$ cat src/rtl/wb_sram_slave_if.sv
// Wishbone B4 classic bus bundle between a master and the wb_sram_slave responder.
interface wb_sram_slave_if #(
    parameter int unsigned AW = 32,
    parameter int unsigned DW = 32
);
    logic [DW-1:0]   S_DAT_I;
    logic [AW-1:0]   S_ADR_I;
    logic [DW-1:0]   S_DAT_O;
    logic            S_WE_I;
    logic [DW/8-1:0] S_SEL_I;
    logic            S_STB_I;
    logic            S_CYC_I;
    logic            S_ACK_O;
    logic            S_ERR_O;

    modport master (
        output S_DAT_I, S_ADR_I, S_WE_I, S_SEL_I, S_STB_I, S_CYC_I,
        input  S_DAT_O, S_ACK_O, S_ERR_O
    );

    modport slave (
        input  S_DAT_I, S_ADR_I, S_WE_I, S_SEL_I, S_STB_I, S_CYC_I,
        output S_DAT_O, S_ACK_O, S_ERR_O
    );
endinterface

$ cat src/rtl/wb_sram_slave.sv
// Wishbone B4 classic slave fronting a DEPTH-word register-file scratchpad with
// byte-lane writes, programmable wait states and an error response on decode miss.
module wb_sram_slave #(
    parameter int unsigned ADDR_WIDTH  = 32,
    parameter int unsigned DATA_WIDTH  = 32,
    parameter int unsigned DEPTH       = 16,
    parameter logic [31:0] BASE_ADDR   = 32'h0000_0000,
    parameter int unsigned WAIT_STATES = 0
) (
    input logic             clk,
    input logic             arst_n,
    wb_sram_slave_if.slave  bus
);
    localparam int unsigned IDX_W = $clog2(DEPTH);
    localparam int unsigned SEL_W = DATA_WIDTH / 8;

    localparam logic [1:0] S_IDLE = 2'd0;
    localparam logic [1:0] S_WAIT = 2'd1;
    localparam logic [1:0] S_RESP = 2'd2;

    localparam logic [3:0]            WS_LOAD = (WAIT_STATES > 0) ? 4'(WAIT_STATES - 1) : 4'd0;
    localparam logic [ADDR_WIDTH-1:0] BASE    = ADDR_WIDTH'(BASE_ADDR);

    logic [1:0]            r_state;
    logic [3:0]            r_cnt;
    logic [ADDR_WIDTH-1:0] r_adr;
    logic                  r_we;
    logic [SEL_W-1:0]      r_sel;
    logic [DATA_WIDTH-1:0] r_dat;
    logic                  r_ack;
    logic                  r_err;
    logic [DATA_WIDTH-1:0] r_dat_o;
    logic [DATA_WIDTH-1:0] r_mem [DEPTH];

    logic                  w_go;
    logic                  w_hit;
    logic [IDX_W-1:0]      w_idx;
    logic [DATA_WIDTH-1:0] w_wdata;

    assign w_go  = bus.S_CYC_I & bus.S_STB_I;
    // BASE is aligned to the window size, so a range check reduces to matching the upper bits.
    assign w_hit = (r_adr[ADDR_WIDTH-1:IDX_W+2] == BASE[ADDR_WIDTH-1:IDX_W+2]) &&
                   (r_adr[1:0] == 2'b00);
    assign w_idx = r_adr[IDX_W+1:2];

    always_comb begin
        w_wdata = r_mem[w_idx];
        for (int unsigned i = 0; i < SEL_W; i++) begin
            if (r_sel[i]) begin
                w_wdata[8*i +: 8] = r_dat[8*i +: 8];
            end
        end
    end

    always_ff @(posedge clk or negedge arst_n) begin
        if (!arst_n) begin
            r_state <= S_IDLE;
            r_cnt   <= '0;
            r_adr   <= '0;
            r_we    <= 1'b0;
            r_sel   <= '0;
            r_dat   <= '0;
            r_ack   <= 1'b0;
            r_err   <= 1'b0;
            r_dat_o <= '0;
            for (int unsigned i = 0; i < DEPTH; i++) begin
                r_mem[i] <= '0;
            end
        end else begin
            r_ack <= 1'b0;
            r_err <= 1'b0;
            case (r_state)
                S_IDLE: begin
                    // A visible ACK/ERR marks the dead cycle: STB is ignored on that edge.
                    if (w_go && !(r_ack || r_err)) begin
                        r_adr   <= bus.S_ADR_I;
                        r_we    <= bus.S_WE_I;
                        r_sel   <= bus.S_SEL_I;
                        r_dat   <= bus.S_DAT_I;
                        r_cnt   <= WS_LOAD;
                        r_state <= (WAIT_STATES > 0) ? S_WAIT : S_RESP;
                    end
                end
                S_WAIT: begin
                    if (!w_go) begin
                        r_state <= S_IDLE;
                    end else if (r_cnt == 4'd0) begin
                        r_state <= S_RESP;
                    end else begin
                        r_cnt <= r_cnt - 4'd1;
                    end
                end
                S_RESP: begin
                    r_state <= S_IDLE;
                    if (w_hit) begin
                        r_ack <= 1'b1;
                        if (r_we) begin
                            r_mem[w_idx] <= w_wdata;
                        end else begin
                            r_dat_o <= r_mem[w_idx];
                        end
                    end else begin
                        r_err   <= 1'b1;
                        r_dat_o <= '0;
                    end
                end
                default: r_state <= S_IDLE;
            endcase
        end
    end

    assign bus.S_ACK_O = r_ack;
    assign bus.S_ERR_O = r_err;
    assign bus.S_DAT_O = r_dat_o;
endmodule

$ cat src/flat_wrapper.sv
// flat-port wrapper written by rule: the top's interface ports become plain ports
module wb_sram_slave_flat 
#(
    parameter int unsigned ADDR_WIDTH  = 32,
    parameter int unsigned DATA_WIDTH  = 32,
    parameter int unsigned DEPTH       = 16,
    parameter logic [31:0] BASE_ADDR   = 32'h0000_0000,
    parameter int unsigned WAIT_STATES = 0
)
  (clk, arst_n, bus_S_DAT_I, bus_S_ADR_I, bus_S_WE_I, bus_S_SEL_I, bus_S_STB_I, bus_S_CYC_I, bus_S_DAT_O, bus_S_ACK_O, bus_S_ERR_O);
  wb_sram_slave_if #(.AW(32), .DW(32)) bus_i ();
  input logic clk;
  input logic arst_n;
  input wire logic [$bits(bus_i.S_DAT_I)-1:0] bus_S_DAT_I;
  input wire logic [$bits(bus_i.S_ADR_I)-1:0] bus_S_ADR_I;
  input wire logic [$bits(bus_i.S_WE_I)-1:0] bus_S_WE_I;
  input wire logic [$bits(bus_i.S_SEL_I)-1:0] bus_S_SEL_I;
  input wire logic [$bits(bus_i.S_STB_I)-1:0] bus_S_STB_I;
  input wire logic [$bits(bus_i.S_CYC_I)-1:0] bus_S_CYC_I;
  output wire logic [$bits(bus_i.S_DAT_O)-1:0] bus_S_DAT_O;
  output wire logic [$bits(bus_i.S_ACK_O)-1:0] bus_S_ACK_O;
  output wire logic [$bits(bus_i.S_ERR_O)-1:0] bus_S_ERR_O;
  assign bus_i.S_DAT_I = bus_S_DAT_I;
  assign bus_i.S_ADR_I = bus_S_ADR_I;
  assign bus_i.S_WE_I = bus_S_WE_I;
  assign bus_i.S_SEL_I = bus_S_SEL_I;
  assign bus_i.S_STB_I = bus_S_STB_I;
  assign bus_i.S_CYC_I = bus_S_CYC_I;
  assign bus_S_DAT_O = bus_i.S_DAT_O;
  assign bus_S_ACK_O = bus_i.S_ACK_O;
  assign bus_S_ERR_O = bus_i.S_ERR_O;
  wb_sram_slave #(.ADDR_WIDTH(ADDR_WIDTH), .DATA_WIDTH(DATA_WIDTH), .DEPTH(DEPTH), .BASE_ADDR(BASE_ADDR), .WAIT_STATES(WAIT_STATES)) u_core (.clk(clk), .arst_n(arst_n), .bus(bus_i));
endmodule
$ cat config.mk
export PLATFORM = ihp-sg13g2
export DESIGN_NAME = wb_sram_slave_flat
export DESIGN_NICKNAME = d
export VERILOG_FILES = /design/src/rtl/wb_sram_slave_if.sv /design/src/rtl/wb_sram_slave.sv /design/src/flat_wrapper.sv
export SDC_FILE = /design/constraint.sdc
export NUM_CORES = 1
export LEC_CHECK = 0
export BUFFER_PORTS_ARGS = -buffer_cell sg13g2_buf_2
export CAP_MARGIN = 20
export CORE_MARGIN = 17
export CORE_UTILIZATION = 40
export DETAILED_ROUTE_END_ITERATION = 10
export SLEW_MARGIN = 20
export SYNTH_ARGS = -nofsm -noshare
export SYNTH_HDL_FRONTEND = slang
export SYNTH_SLANG_ARGS = --single-unit
export TNS_END_PERCENT = 5
$ cat constraint.sdc
create_clock -name clk -period 3.56 [get_ports clk]
set_input_delay 0.534 -clock clk [delete_from_list [all_inputs] [get_ports clk]]
set_output_delay 0.534 -clock clk [all_outputs]
set_load 0.05 [all_outputs]
==> results of run 1 <==
-- area by class of cell --
cell class | count | area, µm²
sequential | 616 | 30200
fill | 7944 | 79700
multi-input combinational | 1652 | 20400
clock buffer | 97 | 4400
timing repair buffer | 497 | 3850
inverter | 3 | 18.1
-- cells in the final DEF (no fill, tap or decap), types with 34 or more instances in the layout --
master	Yosys	final
nor3_1	34	34
buf_2	45	124
o21ai_1	265	265
a21oi_2	240	240
buf_1	18	371
buf_16	31	97
mux2_1	227	227
nor2_1	335	335
and2_1	36	36
dfrbpq_1	616	616
nand2_1	289	289
mux4_1	93	93
-- report_power, final --
group	internal (mW)	switching [mW]
logic	0.870	0.976
registers	9.57	0.104
clock network	3.96	2.05
-- critical path: cells and delay by family, from the launching register on --
family / cells / cell delay (ns)
AOI/OAI and AO/OA: 1 / 0.07
buffers and inverters: 2 / 0.66
DFF: 1 / 0.18
and+or+nand+nor: 4 / 1.52
-- stage by stage --
step | std cells | utilization [%]
after global placement | 2768 | 39.3
after CTS | 2865 | 42.5
final | 2865 | 42.5
after detailed placement | 2768 | 39.3
after global routing | 2865 | 42.5
after floorplan | 2548 | -
-- layer usage --
layer	vias to the layer above	global-route usage [%]	share of wire (%)
Metal1	10070	-	-
Metal2	9961	20.9	52
Metal3	394	14.1	45
Metal4	9	0.0600	2.2
Metal5	-	0	0.050
-- flip-flops by register name, summed over array words and instances (netlist names), 4 cells and up --
signal,cells
u_core.r_adr,32
u_core.r_mem,512
u_core.r_dat,32
u_core.bus.S_DAT_O,32
u_core.r_sel,4
-- cell families after synthesis --
group	Yosys count	share of synthesized area, %
and+or+nand+nor	744	10.6
DFF	616	53.8
buffers and inverters	280	9.83
AOI/OAI and AO/OA	588	12.2
muxes	320	13.7
-- final timing paths --
kind	slack (ns)	to	start	depth (start not counted)
max in group asynchronous	1.93	u_core.r_mem[382]	arst_n	6
setup reg to reg	0.99	u_core.r_mem[460]	u_core.r_adr[1]	7
setup / recovery	0.99	u_core.r_mem[460]	u_core.r_adr[1]	7
hold reg to reg	0.28	u_core.r_mem[102]	u_core.r_mem[102]	2
hold / removal	0.28	u_core.r_mem[102]	u_core.r_mem[102]	2
min in group asynchronous	0.67	u_core.r_mem[285]	arst_n	2
==> results.txt, run 1 <==
hold bufs inserted after CTS: 0
pre-CTS setup slack: 1.09 ns
most frequent CP cell: buf_1
Sinks on Clock Net: 616
CTS buffer count: 94
largest net degree at the start of global routing: 17
chip width: 409 µm
Buffers on Ports: 106
worst hold margin: 0.281 ns
worst rel slew slack: 57.8%
Final setup viols: 0
CTS tree: built
clock buffer depth: 3
DR vias: 20,434
Total Power: 17.5 mW
Cells after Synth: 2,548
DR WL Metal3: 50,400 µm
GRT Util Overall: 8.60%
Power Dens Cells: 298 nW/µm²
antenna violations before repair: 0
register area share after synthesis: 53.8%
Die Area: 167,000 µm²
fraction of layout cells with a size suffix above 1: 16.9%
WL Metal4: 2470 µm
fin nets: 2,937
Synth top cells by count: dfrbpq_1, nor2_1, nand2_1, o21ai_1, a21oi_2
VDD IR max: 10,300 µV
gp weighted congestion: 0.466
Reg clk slew, reported paths: 0.02 ns
first-pass GRT wire length: 167,000 µm
Crit path largest cell delay: 0.85 ns
Metal2 wire length: 58,100 µm
Post-CTS Repair Setup Buffers: 0
Synth Register Bits: 616
row count: 98
WL/cell: 38.8 µm
Post-DP Area: 54,500 µm²
Slowest-stage cell, CP: nor3_1
Req. time, crit path: 3.77 ns
Tcrit/Tclk final: 72.3%
Yosys Warn Count: 1
vias in the first global route: 21,373
vias per cell: 7.13
worst skew pair latency: 0.34 ns
Die H: 409 µm
max-fanout violation count: 1
status: complete, but fails checks
Mapped Avg Cell Area: 22.0 µm²
highest clock rate: 388 MHz
kind of critical path: reg2reg
clock period minus worst slack: 2.57 ns
CP max FO: 8
top-area cell type share of the netlist area: 53.8%
post-synth top area cell: dfrbpq_1
Synth area leaders: dfrbpq_1, mux2_1, mux4_1
skew final: 0.00983 ns
Hold Crit Class: reg2reg
H-tree depth: 4
core footprint: 139,000 µm²
final setup TNS: 0 ns
crit-path cells: nor4_2 -> nand4_1 -> buf_1 -> nor3_1 -> buf_1 -> nor2_1 -> a21oi_2
Residual DRC: 0
final hold violations: 0
leakage: 5390 nW
syn nets: 2,621
Post-Syn Area: 56,100 µm²
initial core utilization: 40.5%
CP arrival: 2.78 ns
tap cells: 0
Post-DRT Antenna Nets: 0
HPWL Detailed: 84,000 µm
final WL: 111,000 µm
element type at the critical path start: flip-flop
CTS resizes: 0
most numerous cell in the Yosys netlist: dfrbpq_1
number of unique standard cell types used by synthesis: 29
final worst setup slack: 0.985 ns
clk root buf: buf_16
failing checks: fanout limit
crit path capture type: flip-flop
IO Count: 107
unrepaired setup endpoints after global routing: false
DRT iter0 DRCs: 1,148
fin area: 58,900 µm²
Slew @ Worst Pin: 1.06 ns
Most used DFF post-synth: dfrbpq_1
drt first pass iters: 5
# diodes: 0
Layout area overhead: 4.90%
Slew Viols, Final: 0
gr ovfl total: 0
max cap viols: 0
(Power assumes the default switching activity.)
==> inputs of run 2 (changes only) <==
==> constraint.sdc (replaced) <==
create_clock -name clk -period 2.65 [get_ports clk]
set_input_delay 0.3975 -clock clk [delete_from_list [all_inputs] [get_ports clk]]
set_output_delay 0.3975 -clock clk [all_outputs]
set_load 0.05 [all_outputs]
==> run 2 against run 1 <==
Net effect: the flow still finishes with violations (fanout limit); clock-buffer cell count stayed put; worst hold slack worse by 0.032 ns; first-iteration DRC count is 4.1% lower; highest routed layer unchanged; die area stayed put; maximum frequency is 18% higher; critical path type unchanged.
==> results.txt, run 2 (synthesis gave the netlist of run 1 again) <==
# diodes: 0
HPWL Detailed: 84,800 µm
leakage: 5370 nW
skew final: 0.0139 ns
placed cell count: 2,803
clk root buf: buf_16
tap cells: 0
H-tree depth: 4
area of the multi-input gates: 20,400 µm²
Buffers on Ports: 106
largest register by flop count: u_core.r_mem
pre-CTS setup slack: 0.395 ns
final setup TNS: 0 ns
Post-CTS Repair Setup Buffers: 0
final WL: 111,000 µm
CTS tree: built
Reg clk slew, reported paths: 0.03 ns
CP max FO: 8
vias per cell: 7.16
DRT iter0 DRCs: 1,101
VDD IR max: 6410 µV
final non-filler cell total: 2,900
CP arrival: 2.38 ns
Filler cells: 7,886
crit path capture type: flip-flop
worst hold margin: 0.248 ns
Tcrit/Tclk final: 82.2%
Req. time, crit path: 2.85 ns
Die Area: 167,000 µm²
kind of critical path: reg2reg
Hold Crit Class: in2reg
commonest non-fill, non-tap cell in the layout: dfrbpq_1
gp weighted congestion: 0.473
clock buffer depth: 3
Power Dens Cells: 397 nW/µm²
row count: 98
Final setup viols: 0
clock period minus worst slack: 2.18 ns
hold bufs inserted after CTS: 0
IO Count: 107
initial core utilization: 40.5%
Register Area: 30,200 µm²
gr ovfl total: 0
max cap viols: 0
WL Metal4: 3290 µm
Sinks on Clock Net: 616
drt first pass iters: 4
vias in the first global route: 21,683
highest clock rate: 459 MHz
largest net degree at the start of global routing: 17
Residual DRC: 0
CTS resizes: 0
Layout area overhead: 5.99%
final hold violations: 0
element type at the critical path start: flip-flop
commonest non-fill, non-tap cells in the layout: dfrbpq_1, buf_1, nor2_1
Post-DP Area: 55,100 µm²
status: complete, but fails checks
Slew @ Worst Pin: 0.895 ns
unrepaired setup endpoints after global routing: false
Metal2 wire length: 57,000 µm
CTS buffer count: 94
DR WL Metal3: 50,500 µm
DR vias: 20,772
chip width: 409 µm
fin nets: 2,972
antenna violations before repair: 0
worst rel slew slack: 64.3%
failing checks: fanout limit
Slew Viols, Final: 0
fin area: 59,500 µm²
Post-DRT Antenna Nets: 0
max-fanout violation count: 1
first-pass GRT wire length: 168,000 µm
WL/cell: 38.2 µm
fraction of layout cells with a size suffix above 1: 18.9%
final worst setup slack: 0.471 ns
Die H: 409 µm
max FFs per register: 512
worst skew pair latency: 0.34 ns
GRT Util Overall: 8.57%
core footprint: 139,000 µm²
-- run 2: changes by cell type in the layout (fill, tap and decap cells not counted) --
cell	change
buf_1	-30
buf_4	+10
buf_8	+13
buf_2	+42
-- run 2: stage by stage --
step / power (mW) / util [%]
3_3_place_gp: 15.6 / 39.8
3_5_place_dp: 15.6 / 39.8
2_1_floorplan: 15.3 / -
4_1_cts: 23.6 / 42.9
5_1_grt: 24.1 / 42.9
6_report: 23.6 / 42.9
-- run 2: layout make-up --
cell class                 count  share of cell area (%)
inverter                       3                  0.0305
sequential                   616                    50.7
clock buffer                  97                    7.40
multi-input combinational   1652                    34.3
timing repair buffer         532                    7.50
-- run 2: worst paths after layout --
path                             startpoint                 to  slack [ns]  cells after the start
max                        u_core.r_adr[27]  u_core.r_mem[421]        0.47                      7
min                         bus_S_ADR_I[10]   u_core.r_adr[10]        0.25                      2
max reg2reg                u_core.r_adr[27]  u_core.r_mem[421]        0.47                      7
min reg2reg                u_core.r_mem[57]   u_core.r_mem[57]        0.28                      2
max in group asynchronous            arst_n  u_core.r_mem[308]        1.35                      5
min in group asynchronous            arst_n  u_core.r_mem[247]        0.51                      2
-- run 2: report_power, final --
part | internal, mW | switching [mW]
registers | 12.9 | 0.131
logic | 1.20 | 1.34
clock network | 5.31 | 2.75
total | 19.4 | 4.22
-- run 2: metal layers --
| layer | vias to the layer above | track usage [%] | share of wire, % |
|---|---|---|---|
| Metal5 | - | 0 | 0.037 |
| Metal4 | 4 | 0.163 | 3.0 |
| Metal3 | 441 | 14.2 | 46 |
| Metal1 | 10137 | - | - |
| Metal2 | 10190 | 20.5 | 51 |
-- run 2: critical path, cell delays in order (launching register included) --
cell      delay (ns)
dfrbpq_1        0.19
nor4_2          0.15
nand4_1         0.32
or2_1           0.22
buf_1           0.20
nor4_2          0.56
buf_4           0.31
a21oi_2         0.08
==> inputs of run 3 (changes only) <==
==> constraint.sdc (replaced) <==
create_clock -name clk -period 2.3 [get_ports clk]
set_input_delay 0.345 -clock clk [delete_from_list [all_inputs] [get_ports clk]]
set_output_delay 0.345 -clock clk [all_outputs]
set_load 0.05 [all_outputs]
==> run 3 against run 2 <==
Net effect: the flow still finishes with violations (fanout limit); register-to-register slack worse by 0.21 ns; sequential cell count unchanged; clock power up 16%; critical path type unchanged; final area up 0.87%; final cell count up 1.0%; sequential share of layout area down 0.44 points.
==> results.txt, run 3 (synthesis gave the netlist of run 1 again) <==
drt first pass iters: 5
clk root buf: buf_16
first-pass GRT wire length: 168,000 µm
Die H: 409 µm
leakage: 5330 nW
max-fanout violation count: 1
kind of critical path: reg2reg
WL/cell: 37.9 µm
Sinks on Clock Net: 616
gp weighted congestion: 0.459
Final setup viols: 0
commonest non-fill, non-tap cells in the layout: dfrbpq_1, nor2_1, buf_1
Layout area overhead: 6.92%
Hold Crit Class: in2reg
Filler cells: 7,893
skew final: 0.0160 ns
element type at the critical path start: flip-flop
initial core utilization: 40.5%
# diodes: 0
IO Count: 107
fin nets: 3,002
GRT Util Overall: 8.61%
Slew Viols, Final: 0
fraction of layout cells with a size suffix above 1: 20.3%
worst hold margin: 0.184 ns
final hold violations: 0
row count: 98
CTS tree: built
max FFs per register: 512
highest clock rate: 490 MHz
status: complete, but fails checks
Post-DRT Antenna Nets: 0
crit path capture type: flip-flop
Tcrit/Tclk final: 88.8%
antenna violations before repair: 0
Buffers on Ports: 106
VDD IR max: 7980 µV
largest register by flop count: u_core.r_mem
final non-filler cell total: 2,930
DRT iter0 DRCs: 951
clock buffer depth: 3
core footprint: 139,000 µm²
Power Dens Cells: 455 nW/µm²
worst skew pair latency: 0.35 ns
vias in the first global route: 21,878
H-tree depth: 4
Post-CTS Repair Setup Buffers: 0
Slew @ Worst Pin: 0.563 ns
failing checks: fanout limit
CTS buffer count: 94
Req. time, crit path: 2.49 ns
vias per cell: 7.05
chip width: 409 µm
CP max FO: 8
worst rel slew slack: 77.5%
gr ovfl total: 0
largest net degree at the start of global routing: 17
commonest non-fill, non-tap cell in the layout: dfrbpq_1
clock period minus worst slack: 2.04 ns
unrepaired setup endpoints after global routing: false
Die Area: 167,000 µm²
HPWL Detailed: 85,300 µm
CP arrival: 2.24 ns
max cap viols: 0
final WL: 111,000 µm
tap cells: 0
CTS resizes: 0
Residual DRC: 0
Reg clk slew, reported paths: 0.02 ns
DR vias: 20,647
hold bufs inserted after CTS: 0
final setup TNS: 0 ns
placed cell count: 2,833
-- run 3: cell count changes in the layout (fill, tap and decap cells not counted), sizes merged --
| cell | previous run | this run |
|---|---|---|
| buf | 629 | 659 |
-- run 3: area by class of cell --
type / instances / area (µm²) / area share [%]
timing repair buffer: 562 / 4980 / 8.30
sequential: 616 / 30200 / 50.3
inverter: 3 / 18.1 / 0.0302
clock buffer: 97 / 4400 / 7.33
multi-input combinational: 1652 / 20400 / 34.0
-- run 3: per-stage QoR --
step | utilization (%) | power [mW] | setup WS [ns] | instance area [µm²]
2_1_floorplan | - | 17.6 | 0.954 | 56100
3_3_place_gp | 40.1 | 18.0 | 0.331 | 55600
3_5_place_dp | 40.1 | 18.1 | 0.324 | 55600
4_1_cts | 43.3 | 27.3 | 0.265 | 60000
5_1_grt | 43.3 | 27.9 | 0.0719 | 60000
6_report | 43.3 | 27.3 | 0.258 | 60000
-- run 3: critical path, stage by stage (launching register included) --
cell and delay (ns):
dfrbpq_1 0.20, nor4_2 0.18, nand4_1 0.31, buf_1 0.19
buf_1 0.16, or4_1 0.39, buf_8 0.15, buf_1 0.16
o21ai_1 0.14
-- run 3: power by group --
| part | internal, mW | total (mW) | switching (mW) |
|---|---|---|---|
| combinational | 1.45 | 2.99 | 1.54 |
| clock | 6.12 | 9.32 | 3.19 |
| sequential | 14.8 | 15.0 | 0.147 |
| total | 22.4 | 27.3 | 4.88 |
-- run 3: worst paths after layout --
kind / startpoint / to / slack, ns / depth (start not counted)
worst max-delay path: u_core.r_adr[12] / u_core.r_mem[302] / 0.26 / 8
worst min-delay path: bus_S_ADR_I[10] / u_core.r_adr[10] / 0.18 / 2
worst max register to register: u_core.r_adr[12] / u_core.r_mem[302] / 0.26 / 8
worst min register to register: u_core.r_mem[46] / u_core.r_mem[46] / 0.28 / 2
max in group asynchronous: arst_n / u_core.r_mem[357] / 1.13 / 5
min in group asynchronous: arst_n / u_core.r_mem[402] / 0.50 / 2
-- run 3: metal layers --
layer   global-route usage (%)  routed length, µm  vias to the layer above
Metal1                       -                  -                    10193
Metal2                    20.9              58900                    10115
Metal3                    14.0              49800                      331
Metal4                  0.0900               2250                        8
Metal5                  0.0571                219                        -
